`config.mk`:
```
export PLATFORM = ihp-sg13g2
export DESIGN_NAME = id_ex_stage_reg
export DESIGN_NICKNAME = d
export VERILOG_FILES = /design/src/rtl/id_ex_stage_reg.sv
export SDC_FILE = /design/constraint.sdc
export NUM_CORES = 1
export LEC_CHECK = 0
export BUFFER_PORTS_ARGS = -buffer_cell sg13g2_buf_2
export CORE_MARGIN = 20
export CORE_UTILIZATION = 45
export DETAILED_ROUTE_END_ITERATION = 8
export HOLD_SLACK_MARGIN = 0.02
export PLACE_DENSITY = 0.84
export SLEW_MARGIN = 20
export SYNTH_ARGS = -nofsm -noshare
export SYNTH_HDL_FRONTEND = slang
export SYNTH_SLANG_ARGS = --single-unit
```
`constraint.sdc`:
```
create_clock -name clk -period 1.8 [get_ports clk]
set_input_delay 0 -clock clk [delete_from_list [all_inputs] [get_ports clk]]
set_output_delay 0 -clock clk [all_outputs]
set_load 0.01 [all_outputs]
```
`src/rtl/id_ex_stage_reg.sv`:
```
// ID/EX pipeline register: control bundle, operands and instruction fields, with a saturating bubble counter.
// Optional macro ID_EX_SRC_FWD_EN adds registered source-register numbers for EX forwarding.
module id_ex_stage_reg #(
    parameter int unsigned BUB_CNT_W = 16
) (
    input  logic                 clk,
    input  logic                 rst,
    input  logic                 freeze,
    input  logic                 flush,
    input  logic                 bubble_in,
    input  logic                 wb_en_in,
    input  logic                 mem_r_en_in,
    input  logic                 mem_w_en_in,
    input  logic                 b_in,
    input  logic                 s_in,
    input  logic [3:0]           exe_cmd_in,
    input  logic [31:0]          pc_in,
    input  logic [31:0]          val_rn_in,
    input  logic [31:0]          val_rm_in,
    input  logic                 imm_in,
    input  logic [11:0]          shift_operand_in,
    input  logic [23:0]          signed_imm_24_in,
    input  logic [3:0]           dest_in,
    input  logic [3:0]           status_in,
`ifdef ID_EX_SRC_FWD_EN
    input  logic [3:0]           src1_in,
    input  logic [3:0]           src2_in,
    output logic [3:0]           src1_out,
    output logic [3:0]           src2_out,
`endif
    output logic                 wb_en_out,
    output logic                 mem_r_en_out,
    output logic                 mem_w_en_out,
    output logic                 b_out,
    output logic                 s_out,
    output logic [3:0]           exe_cmd_out,
    output logic [31:0]          pc_out,
    output logic [31:0]          val_rn_out,
    output logic [31:0]          val_rm_out,
    output logic                 imm_out,
    output logic [11:0]          shift_operand_out,
    output logic [23:0]          signed_imm_24_out,
    output logic [3:0]           dest_out,
    output logic [3:0]           status_out,
    output logic                 valid_out,
    output logic [BUB_CNT_W-1:0] bubble_count
);

    logic empty_slot;
    assign empty_slot = flush | bubble_in;

    // Control bundle: cleared on an empty slot, since a flush comes from EX independently of the ID select.
    always_ff @(posedge clk or negedge rst) begin
        if (!rst) begin
            wb_en_out    <= 1'b0;
            mem_r_en_out <= 1'b0;
            mem_w_en_out <= 1'b0;
            b_out        <= 1'b0;
            s_out        <= 1'b0;
            exe_cmd_out  <= '0;
            valid_out    <= 1'b0;
            bubble_count <= '0;
        end else if (!freeze) begin
            if (empty_slot) begin
                wb_en_out    <= 1'b0;
                mem_r_en_out <= 1'b0;
                mem_w_en_out <= 1'b0;
                b_out        <= 1'b0;
                s_out        <= 1'b0;
                exe_cmd_out  <= '0;
                valid_out    <= 1'b0;
                if (bubble_count != '1)
                    bubble_count <= bubble_count + BUB_CNT_W'(1);
            end else begin
                wb_en_out    <= wb_en_in;
                mem_r_en_out <= mem_r_en_in;
                mem_w_en_out <= mem_w_en_in;
                b_out        <= b_in;
                s_out        <= s_in;
                exe_cmd_out  <= exe_cmd_in;
                valid_out    <= 1'b1;
            end
        end
    end

    // Data fields load regardless of flush/bubble; EX ignores them when valid_out is low.
    always_ff @(posedge clk or negedge rst) begin
        if (!rst) begin
            pc_out            <= '0;
            val_rn_out        <= '0;
            val_rm_out        <= '0;
            imm_out           <= 1'b0;
            shift_operand_out <= '0;
            signed_imm_24_out <= '0;
            dest_out          <= '0;
            status_out        <= '0;
        end else if (!freeze) begin
            pc_out            <= pc_in;
            val_rn_out        <= val_rn_in;
            val_rm_out        <= val_rm_in;
            imm_out           <= imm_in;
            shift_operand_out <= shift_operand_in;
            signed_imm_24_out <= signed_imm_24_in;
            dest_out          <= dest_in;
            status_out        <= status_in;
        end
    end

`ifdef ID_EX_SRC_FWD_EN
    always_ff @(posedge clk or negedge rst) begin
        if (!rst) begin
            src1_out <= '0;
            src2_out <= '0;
        end else if (!freeze) begin
            src1_out <= src1_in;
            src2_out <= src2_in;
        end
    end
`endif

endmodule

```
`ihp-sg13g2_excerpts/config.mk`:
```
# Some lines of ihp-sg13g2/config.mk
# The design's config.mk overrides what is set with ?=.
export DONT_USE_CELLS += \
sg13g2_lgcp_1 \
sg13g2_sighold \
sg13g2_slgcp_1 \
sg13g2_dfrbp_2
export MIN_ROUTING_LAYER    ?= Metal2
export MAX_ROUTING_LAYER    ?= Metal5
```
`ihp-sg13g2_excerpts/tech.lef`:
```
# Some lines of ihp-sg13g2/lef/sg13g2_tech.lef
LAYER Metal1
  TYPE ROUTING ;
  DIRECTION HORIZONTAL ;
  PITCH 0.42 ;
  WIDTH 0.16 ;
END Metal1
LAYER Metal2
  TYPE ROUTING ;
  DIRECTION VERTICAL ;
  PITCH 0.48 ;
  WIDTH 0.20 ;
END Metal2
LAYER Metal3
  TYPE ROUTING ;
  DIRECTION HORIZONTAL ;
  PITCH 0.42 ;
  WIDTH 0.20 ;
END Metal3
LAYER Metal4
  TYPE ROUTING ;
  DIRECTION VERTICAL ;
  PITCH 0.48 ;
  WIDTH 0.20 ;
END Metal4
LAYER Metal5
  TYPE ROUTING ;
  DIRECTION HORIZONTAL ;
  PITCH 0.42 ;
  WIDTH 0.20 ;
END Metal5
# Some lines of ihp-sg13g2/lef/sg13g2_stdcell.lef
SITE CoreSite
  CLASS CORE ;
  SIZE 0.48 BY 3.78 ;
END CoreSite
```
`ihp-sg13g2_excerpts/setRC.tcl`:
```
# Some lines of ihp-sg13g2/setRC.tcl
# Resistance in kohm and capacitance in pF, per um of wire. Final timing uses extracted values instead.
set_layer_rc -layer Metal2 -resistance 2.53519E-03 -capacitance 1.69121E-04
set_layer_rc -layer Metal3 -resistance 1.54329E-03 -capacitance 1.82832E-04
set_layer_rc -layer Metal4 -resistance 6.31424E-04 -capacitance 1.66454E-04
set_layer_rc -layer Metal5 -resistance 6.84051E-04 -capacitance 8.57431E-05
set_wire_rc -signal -resistance 2.07259E-03 -capacitance 1.73072E-04
set_wire_rc -clock -resistance 2.48603E-03 -capacitance 1.44812E-04
```
`ihp-sg13g2_excerpts/cells.lib`:
```
/* Excerpt of the cell library that the flow read, with its values unchanged. It holds, for a
   selection of cell families, the type with the most total area after synthesis (run 1). It also
   covers part of the worst setup path after synthesis (run 1). Some of that path's arcs have their
   delay table, in full. Other cells, attributes and tables are omitted. */
/* ihp-sg13g2/lib/sg13g2_stdcell_typ_1p20V_25C.lib */
library (sg13g2_stdcell_typ_1p20V_25C) {
  delay_model : table_lookup;
  capacitive_load_unit (1,pf);
  leakage_power_unit : "1pW";
  time_unit : "1ns";
  voltage_unit : "1V";
  nom_temperature : 25;
  nom_voltage : 1.2;
  operating_conditions (sg13g2_stdcell_typ_1p20V_25C) {
    process : 1;
    temperature : 25;
    voltage : 1.2;
  }
  lu_table_template (TIMING_DELAY_7x7ds1) {
    variable_1 : input_net_transition;
    variable_2 : total_output_net_capacitance;
  }
  cell (sg13g2_a22oi_1) {
    area : 10.8486;
    cell_leakage_power : 138.865;
    pin (Y) {
      direction : "output";
      function : "!((A1*A2)+(B1*B2))";
      max_capacitance : 0.3;
    }
    pin (A1) {
      direction : "input";
      capacitance : 0.00310361;
    }
    pin (A2) {
      direction : "input";
      capacitance : 0.00309569;
    }
    pin (B1) {
      direction : "input";
      capacitance : 0.00303787;
    }
    pin (B2) {
      direction : "input";
      capacitance : 0.00301539;
    }
  }
  cell (sg13g2_and4_1) {
    area : 14.5152;
    pin (X) {
      direction : "output";
      function : "(A*B*C*D)";
      max_capacitance : 0.3;
      timing () {
        related_pin : "C";
        timing_sense : positive_unate;
        timing_type : combinational;
        cell_rise (TIMING_DELAY_7x7ds1) {
          index_1 ("0.0186, 0.0966, 0.174, 0.3294, 0.6408, 1.263, 2.5074");
          index_2 ("0.001, 0.0234, 0.039, 0.0648, 0.108, 0.18, 0.3");
          values ( \
            "0.135677, 0.218892, 0.264012, 0.336482, 0.456441, 0.65585, 0.988265", \
            "0.163985, 0.247489, 0.292928, 0.36531, 0.48539, 0.684994, 1.01794", \
            "0.185561, 0.270213, 0.315775, 0.388469, 0.508559, 0.708161, 1.04128", \
            "0.219531, 0.307341, 0.353256, 0.42628, 0.546785, 0.74646, 1.07889", \
            "0.270197, 0.363509, 0.410133, 0.483019, 0.603446, 0.803371, 1.13614", \
            "0.337828, 0.445484, 0.495133, 0.56716, 0.688023, 0.887675, 1.21953", \
            "0.431613, 0.562597, 0.6174, 0.694354, 0.817206, 1.01706, 1.35046" \
          );
        }
      }
    }
    pin (A) {
      direction : "input";
      capacitance : 0.00236977;
    }
    pin (B) {
      direction : "input";
      capacitance : 0.00249579;
    }
    pin (C) {
      direction : "input";
      capacitance : 0.00249119;
    }
    pin (D) {
      direction : "input";
      capacitance : 0.00249915;
    }
  }
  cell (sg13g2_buf_2) {
    area : 9.072;
    cell_leakage_power : 181.545;
    pin (X) {
      direction : "output";
      function : "A";
      max_capacitance : 0.6;
    }
    pin (A) {
      direction : "input";
      capacitance : 0.00261926;
    }
  }
  cell (sg13g2_dfrbpq_1) {
    area : 48.9888;
    cell_leakage_power : 510.516;
    pin (Q) {
      direction : "output";
      function : "IQ";
      max_capacitance : 0.3;
    }
    pin (CLK) {
      direction : "input";
      capacitance : 0.00276968;
    }
    pin (D) {
      direction : "input";
      capacitance : 0.00141962;
    }
    pin (RESET_B) {
      direction : "input";
      capacitance : 0.00508666;
    }
    ff (IQ,IQN) {
      clear : "RESET_B'";
      clocked_on : "CLK";
      next_state : "D";
    }
  }
  cell (sg13g2_mux2_1) {
    area : 18.144;
    cell_leakage_power : 246.339;
    pin (X) {
      direction : "output";
      function : "(!S*A0)+(S*A1)";
      max_capacitance : 0.3;
    }
    pin (A0) {
      direction : "input";
      capacitance : 0.00278055;
    }
    pin (A1) {
      direction : "input";
      capacitance : 0.00288461;
    }
    pin (S) {
      direction : "input";
      capacitance : 0.00505031;
    }
  }
  cell (sg13g2_or3_1) {
    area : 12.7008;
    pin (X) {
      direction : "output";
      function : "(A+B+C)";
      max_capacitance : 0.3;
      timing () {
        related_pin : "C";
        timing_sense : positive_unate;
        timing_type : combinational;
        cell_fall (TIMING_DELAY_7x7ds1) {
          index_1 ("0.0186, 0.0966, 0.174, 0.3294, 0.6408, 1.263, 2.5074");
          index_2 ("0.001, 0.0234, 0.039, 0.0648, 0.108, 0.18, 0.3");
          values ( \
            "0.11264, 0.18736, 0.225768, 0.284654, 0.381402, 0.541525, 0.807811", \
            "0.141305, 0.216676, 0.254781, 0.314059, 0.410709, 0.570823, 0.837259", \
            "0.164365, 0.241043, 0.27962, 0.339115, 0.436031, 0.596188, 0.862563", \
            "0.199386, 0.278259, 0.316905, 0.37684, 0.474305, 0.634851, 0.901166", \
            "0.247848, 0.333104, 0.372336, 0.432446, 0.529649, 0.690653, 0.957826", \
            "0.310212, 0.407046, 0.448191, 0.509213, 0.606431, 0.766258, 1.0334", \
            "0.393843, 0.510343, 0.555991, 0.619816, 0.718433, 0.879112, 1.14576" \
          );
        }
      }
    }
    pin (A) {
      direction : "input";
      capacitance : 0.00259423;
    }
    pin (B) {
      direction : "input";
      capacitance : 0.00252763;
    }
    pin (C) {
      direction : "input";
      capacitance : 0.00240308;
    }
  }
  cell (sg13g2_xnor2_1) {
    area : 14.5152;
    cell_leakage_power : 194.767;
    pin (Y) {
      direction : "output";
      function : "!(A^B)";
      max_capacitance : 0.3;
    }
    pin (A) {
      direction : "input";
      capacitance : 0.00562179;
    }
    pin (B) {
      direction : "input";
      capacitance : 0.00508831;
    }
  }
}
```
## Use of the excerpt's cells after synthesis (run 1)

Cells by type:

| cell | count | area of all instances (sq um) |
|---|---|---|
| dfrbpq_1 | 167 | 8181.1 |
| mux2_1 | 143 | 2594.6 |
| buf_2 | 16 | 145.2 |
| xnor2_1 | 7 | 101.6 |
| a22oi_1 | 9 | 97.6 |
| and4_1 | 1 | 14.5 |
| or3_1 | 1 | 12.7 |
| other types (16) | 62 | 615.1 |
| total | 406 | 11762.4 |

## Slew, load and delay along the worst setup path after synthesis (run 1)

Ideal clock, no wire load.

| launch | value |
|---|---|
| path kind | reg-to-reg |
| clock arrival at the launching flip-flop | 0.0000 ns |

Arcs:

| cell | timing arc | transitions | input transition (ns) | fanout | load (pF) | arc delay (ns) |
|---|---|---|---|---|---|---|
| dfrbpq_1 | CLK->Q | rise->rise | 0.0000 | 4 | 0.0211 | 0.2058 |
| and4_1 | C->X | rise->rise | 0.0943 | 1 | 0.0039 | 0.1738 |
| buf_4 | A->X | rise->rise | 0.0430 | 5 | 0.0150 | 0.0954 |
| nand4_1 | B->Y | rise->fall | 0.0334 | 1 | 0.0036 | 0.0965 |
| buf_4 | A->X | fall->fall | 0.0894 | 6 | 0.0168 | 0.1075 |
| or3_1 | C->X | fall->fall | 0.0302 | 1 | 0.0036 | 0.1254 |
| buf_4 | A->X | fall->fall | 0.0381 | 5 | 0.0300 | 0.0919 |
| a21oi_2 | A2->Y | fall->rise | 0.0380 | 1 | 0.0014 | 0.0591 |

| end of the path | value |
|---|---|
| arrival time | 0.9554 ns |
| data required time | 1.6777 ns |
| path slack | 0.7223 ns |

==> results of run 1 <==
[power groups by stage]
stage	clock [mW]	sequential, mW	combinational (mW)
floorplan	0	5.66	0.326
global route	4.09	5.62	1.31
detailed placement	0	5.61	0.988
global placement	0	5.59	0.963
CTS	3.88	5.58	1.20
finish	3.91	5.60	1.24
[area by class of cell]
cell class,instances,share of cell area (%)
multi-input cells,205,17.4
repair buffers,530,30.9
flip-flops and latches,167,43.2
clock inverters,7,0.201
inverters,12,0.345
clock buffers,49,7.95
[timing repair]
action,CTS,global route
hold buffers,153,0
endpoints found under the hold margin,163,0
gates resized for setup,0,0
[metrics by stage]
stage / power (mW) / utilization (%) / setup WS, ps / instances
5_1_grt: 11.0 / 73.9 / 371 / 970
6_report: 10.7 / 73.9 / 476 / 970
4_1_cts: 10.7 / 73.9 / 508 / 970
2_1_floorplan: 5.98 / - / 722 / 406
3_3_place_gp: 6.55 / 58.1 / 601 / 761
3_5_place_dp: 6.60 / 58.1 / 517 / 761
[metal layers]
layer   GRT usage [%]  wire length, µm
Metal5              0                0
Metal4          0.626             1660
Metal3           17.2            15100
Metal2           32.0            20600
[registers in the layout, summed over array words and instances, names as in the netlist]
signal / count
pc_out: 32
val_rm_out: 32
val_rn_out: 32
signed_imm_24_out: 24
bubble_count: 16
shift_operand_out: 12
dest_out: 4
exe_cmd_out: 4
status_out: 4
b_out: 1
imm_out: 1
mem_r_en_out: 1
mem_w_en_out: 1
s_out: 1
valid_out: 1
wb_en_out: 1
[cells by family after synthesis]
logic type,count (synthesis),synth area share [%]
AO/OA/AOI/OAI,18,1.76
XOR/XNOR,7,0.864
buffers and inverters,34,2.48
flip-flops,167,69.6
multiplexers,143,22.1
AND/OR/NAND/NOR,37,3.29
[worst max-delay path: cells and delay by family, from the launching register on]
kind / cells / cell delay (ps)
AND/OR/NAND/NOR: 3 / 660
flip-flops: 1 / 230
XOR/XNOR: 1 / 130
buffers and inverters: 1 / 200
[path summary, 6_finish.rpt]
kind / cells past startpoint / end
worst max-delay path: 5 / bubble_count[9]
worst min-delay path: 4 / valid_out
worst max register to register: 5 / bubble_count[9]
worst min register to register: 1 / bubble_count[11]
max in group asynchronous: 5 / val_rn_out[26]
min in group asynchronous: 2 / val_rn_out[18]
[cells in the mapped netlist]
cell      count  area [µm²]
a21oi_1       4        36.3
a21oi_2       5        72.6
a22oi_1       9        97.6
and2_1        4        36.3
and3_1        2        25.4
and4_1        1        14.5
buf_1         2        14.5
buf_2        16         145
buf_4         3        43.5
buf_8         1        23.6
dfrbpq_1    167        8180
inv_1        12        65.3
mux2_1      143        2590
nand2_1       3        21.8
nand2b_1      3        27.2
nand3_1       6        54.4
nand4_1       6        65.3
nor2_1        6        43.5
nor3_1        1        9.07
nor3_2        2        32.7
nor4_2        2        43.5
or3_1         1        12.7
xnor2_1       7         102
==> flow_summary.toml, run 1 <==
[pwr]
clockPowerShare_pct = 36.4
switching_power_mw = 1.98
seqPwrFrac_pct = 52.1
powerDensity_nw_per_um2 = 568
p_sw_share_pct = 18.5
p_leak_nw = 645
p_int_mw = 8.76
ir_drop_mv = 10.6
comb_power_share_pct = 11.5

[worst_setup_path]
arrival_ps = 1570
rr_startpoint = "bubble_count[0]"
crit_path_max_incr_delay_ps = 270
worstSetupStartpointType = "flop"
cp_max_fo = 6
cp_data_required_time_ps = 2050
end_kind = "flop"
crit_start = "bubble_count[0]"
crit_path_top_delay_cell = "nor4_2"
cp_cell_sequence = "nand3_1 -> nor4_2 -> buf_1 -> nand4_1 -> xnor2_1"
crit_type = "flop to flop"
reg2reg_setup_slack_ps = 480

[sta]
holdWs_ps = 67.0
layout_min_cycle_time_ps = 1320
slew_violations = 0
tns_ps = 0
drv_fanout = 1
hold_viol = 0
finalCritPeriodShare_pct = 73.5
rsz0062_at_grt = "false"
finClkSkew_ps = 8.32
max_freq_mhz = 755
setup-violations-final = 0
slew_headroom_pct = 88.4
worst_slew_pin_slew_ps = 292

[routing]
avgViaCountPerCell = 5.99
via_count = 5815
drt-total-wl_um = 37400
drt_iter0_markers = 418
wl_per_cell_um = 38.6
ant_nets = 0
drc_errors = 0
drt_pass1_iterations = 4

[global_routing]
grt_pass1_wl_um = 54000
grt_util_all_layers_pct = 12.0
grt_start_max_net_pins = 17
grt_pass1_vias = 6160
antenna_found_initial = 0
grt_overflow_total = 0

[floorplan]
die_w_um = 202
taps = 0
core_region_area_um2 = 25600
die_area_um2 = 40700
initial_core_util_pct = 45.9
io_pins = 322
row_count = 42
die_height_um = 202

[finish]
nets = 1120
synthToLayoutAreaGrowth_pct = 60.9
final_cell_mix = "buf_2 (326), dfrbpq_1 (167), dlygate4sd3_1 (153)"
diodes = 0
fill_cells = 894
multi_input_area_um2 = 3290
seq_area_um2 = 8180
layout_commonest_cell = "buf_2"
final_area_um2 = 18900
drive_gt1_share_pct = 39.7

[hold_path]
min-delay-start = "bubble_in"
hp-class = "input pin to flop"

[cts]
cts.clk_slew.worst_paths_ps = 30
cts_buffers = 49
cts.path.max_buffers = 3
cts_tree = "built"
clock_sinks = 167
htreeDepth = 5
clock_latency_ps = 370
postCtsSetupBuffers = 0
root_buffer = "buf_8"

[synth]
syn_area_um2 = 11800
ys_types = 23
yosysSeqAreaShare_pct = 69.6
synthesis.nets = 561
synth_cells = 406
synth_warnings = 1
synth_seq_cells = 167
syn_avg_cell_area_um2 = 29.0

[status]
violations = "fanout limit"
outcome = "finished with violations"

[placed_design]
placed_area_um2 = 14900
hpwl_um = 23700
gp_congestion = 0.626
io_buffers = 321

[job]
drv_cap = 0
(Power assumes the default switching activity.)
==> inputs of run 2 (changes only) <==
==> constraint.sdc (replaced) <==
create_clock -name clk -period 1.25 [get_ports clk]
set_input_delay 0 -clock clk [delete_from_list [all_inputs] [get_ports clk]]
set_output_delay 0 -clock clk [all_outputs]
set_load 0.01 [all_outputs]
==> run 2 against run 1 <==
- the flow still finishes with violations (fanout limit)
- count of clock-buffer cells in the layout did not move
- non-clock buffer count grew 10
- wire length is 1.2% lower
- final cell count rose by 1.0%
- global-route usage fell by 0.14 points
- sequential power grew 44%
- combinational power rose by 46%
- critical path depth shrank 1
- die area stayed put
- utilization is 0.54 points higher
- worst hold slack better by 8.5 ps
- clock power is 44% higher
- critical endpoint is now bubble_count[5]
- highest routed layer unchanged
==> flow_summary.toml, run 2 (synthesis results as in run 1) <==
[sta]
rsz0062_at_grt = "false"
tns_ps = 0
fin_ws_ps = 69.0
finClkSkew_ps = 2.87
hold_viol = 0
max_freq_mhz = 847
finalCritPeriodShare_pct = 94.5
drv_fanout = 1
setup-violations-final = 0
slew_violations = 0
worst_slew_pin_slew_ps = 253
slew_headroom_pct = 89.9
layout_min_cycle_time_ps = 1180

[floorplan]
io_pins = 322
die_area_um2 = 40700
row_count = 42
die_w_um = 202
taps = 0
core_region_area_um2 = 25600
initial_core_util_pct = 45.9
die_height_um = 202

[routing]
via_count = 5796
drc_errors = 0
wl_per_cell_um = 37.7
drt_pass1_iterations = 4
avgViaCountPerCell = 5.91
drt_iter0_markers = 336
ant_nets = 0
drt-total-wl_um = 37000

[worst_setup_path]
end_kind = "flop"
crit_path_top_delay_cell = "dlygate4sd3_1"
cp_cell_sequence = "nand3_1 -> nor4_2 -> dlygate4sd3_1 -> a21oi_1"
cp_data_required_time_ps = 1490
crit_path_max_incr_delay_ps = 430
crit_type = "flop to flop"
worstSetupStartpointType = "flop"
cp_max_fo = 5
arrival_ps = 1420

[global_routing]
grt_overflow_total = 0
grt_pass1_wl_um = 53300
grt_util_all_layers_pct = 11.9
grt_start_max_net_pins = 17
antenna_found_initial = 0
grt_pass1_vias = 6131

[cts]
cts_tree = "built"
cts_buffers = 49
cts.clk_slew.worst_paths_ps = 30
root_buffer = "buf_8"
cts_resized = 0
htreeDepth = 5
cts.path.max_buffers = 3
clock_latency_ps = 370
clock_sinks = 167

[placed_design]
io_buffers = 321
dp_slack_ps = 93.3
gp_congestion = 0.640
placed_area_um2 = 15000
hpwl_um = 23300

[finish]
nets = 1130
multi_input_area_um2 = 3290
synthToLayoutAreaGrowth_pct = 62.0
final_util_pct = 74.4
final_area_um2 = 19100
diodes = 0
final_cell_mix = "buf_2 (340), dfrbpq_1 (167), dlygate4sd3_1 (154)"
drive_gt1_share_pct = 41.0
top_regs = "pc_out x32, val_rm_out x32, val_rn_out x32"
fill_cells = 881
seq_area_um2 = 8180
layout_commonest_cell = "buf_2"

[pwr]
powerDensity_nw_per_um2 = 813
ir_drop_mv = 9.93
p_leak_nw = 639

[job]
drv_cap = 0

[status]
outcome = "finished with violations"
violations = "fanout limit"

[hold_path]
hp-class = "input pin to flop"
[run 2: changes by cell type in the layout (fill, tap and decap cells not counted), sizes merged]
cell	change
buf	+9
dlygate4sd3	+1
[run 2: what timing repair did]
item,CTS,global route
endpoints found under the hold margin,157,0
setup buffers,0,1
setup endpoints to repair,0,2
hold buffers,154,0
[run 2: path summary, 6_finish.rpt]
kind	start	to	slack (ps)	cells after the start
hold / removal	flush	mem_r_en_out	80	5
min in group asynchronous	rst	status_out[3]	280	2
max in group asynchronous	rst	val_rn_out[29]	430	4
setup reg to reg	bubble_count[4]	bubble_count[5]	70	4
setup / recovery	bubble_count[4]	bubble_count[5]	70	4
hold reg to reg	bubble_count[11]	bubble_count[11]	300	1
[run 2: report_power, final]
group,internal [mW],switching (mW)
combinational,1.03,0.785
clock,3.81,1.82
sequential,7.79,0.256
total,12.6,2.86
[run 2: critical path: cells and delay by family (launching register included)]
kind	cells	cell delay (ps)
buf+inv	1	430
flops	1	220
compound gates	1	60
simple gates	2	350
[run 2: cell type report]
| class | instances | area share (%) |
|---|---|---|
| Clock buffer | 49 | 7.89 |
| Multi-Input combinational cell | 205 | 17.3 |
| Sequential cell | 167 | 42.9 |
| Clock inverter | 7 | 0.200 |
| Inverter | 12 | 0.343 |
| Timing Repair Buffer | 540 | 31.4 |
[run 2: through the flow]
| stage | total power [mW] | hold WS (ps) | std cells |
|---|---|---|---|
| after floorplan | 8.62 | 97.0 | 406 |
| after global placement | 9.46 | 179 | 769 |
| after detailed placement | 9.51 | 183 | 769 |
| after CTS | 15.3 | 36.6 | 979 |
| after global routing | 15.9 | 69.1 | 980 |
| final | 15.5 | 75.5 | 980 |
[run 2: layer usage]
metal	wire (µm)	vias to the layer above	share of wire [%]	global-route usage [%]
Metal1	-	2730	-	-
Metal4	1870	0	5.1	1.15
Metal3	14900	201	40	16.8
Metal5	0	-	0	0
Metal2	20200	2865	55	31.4
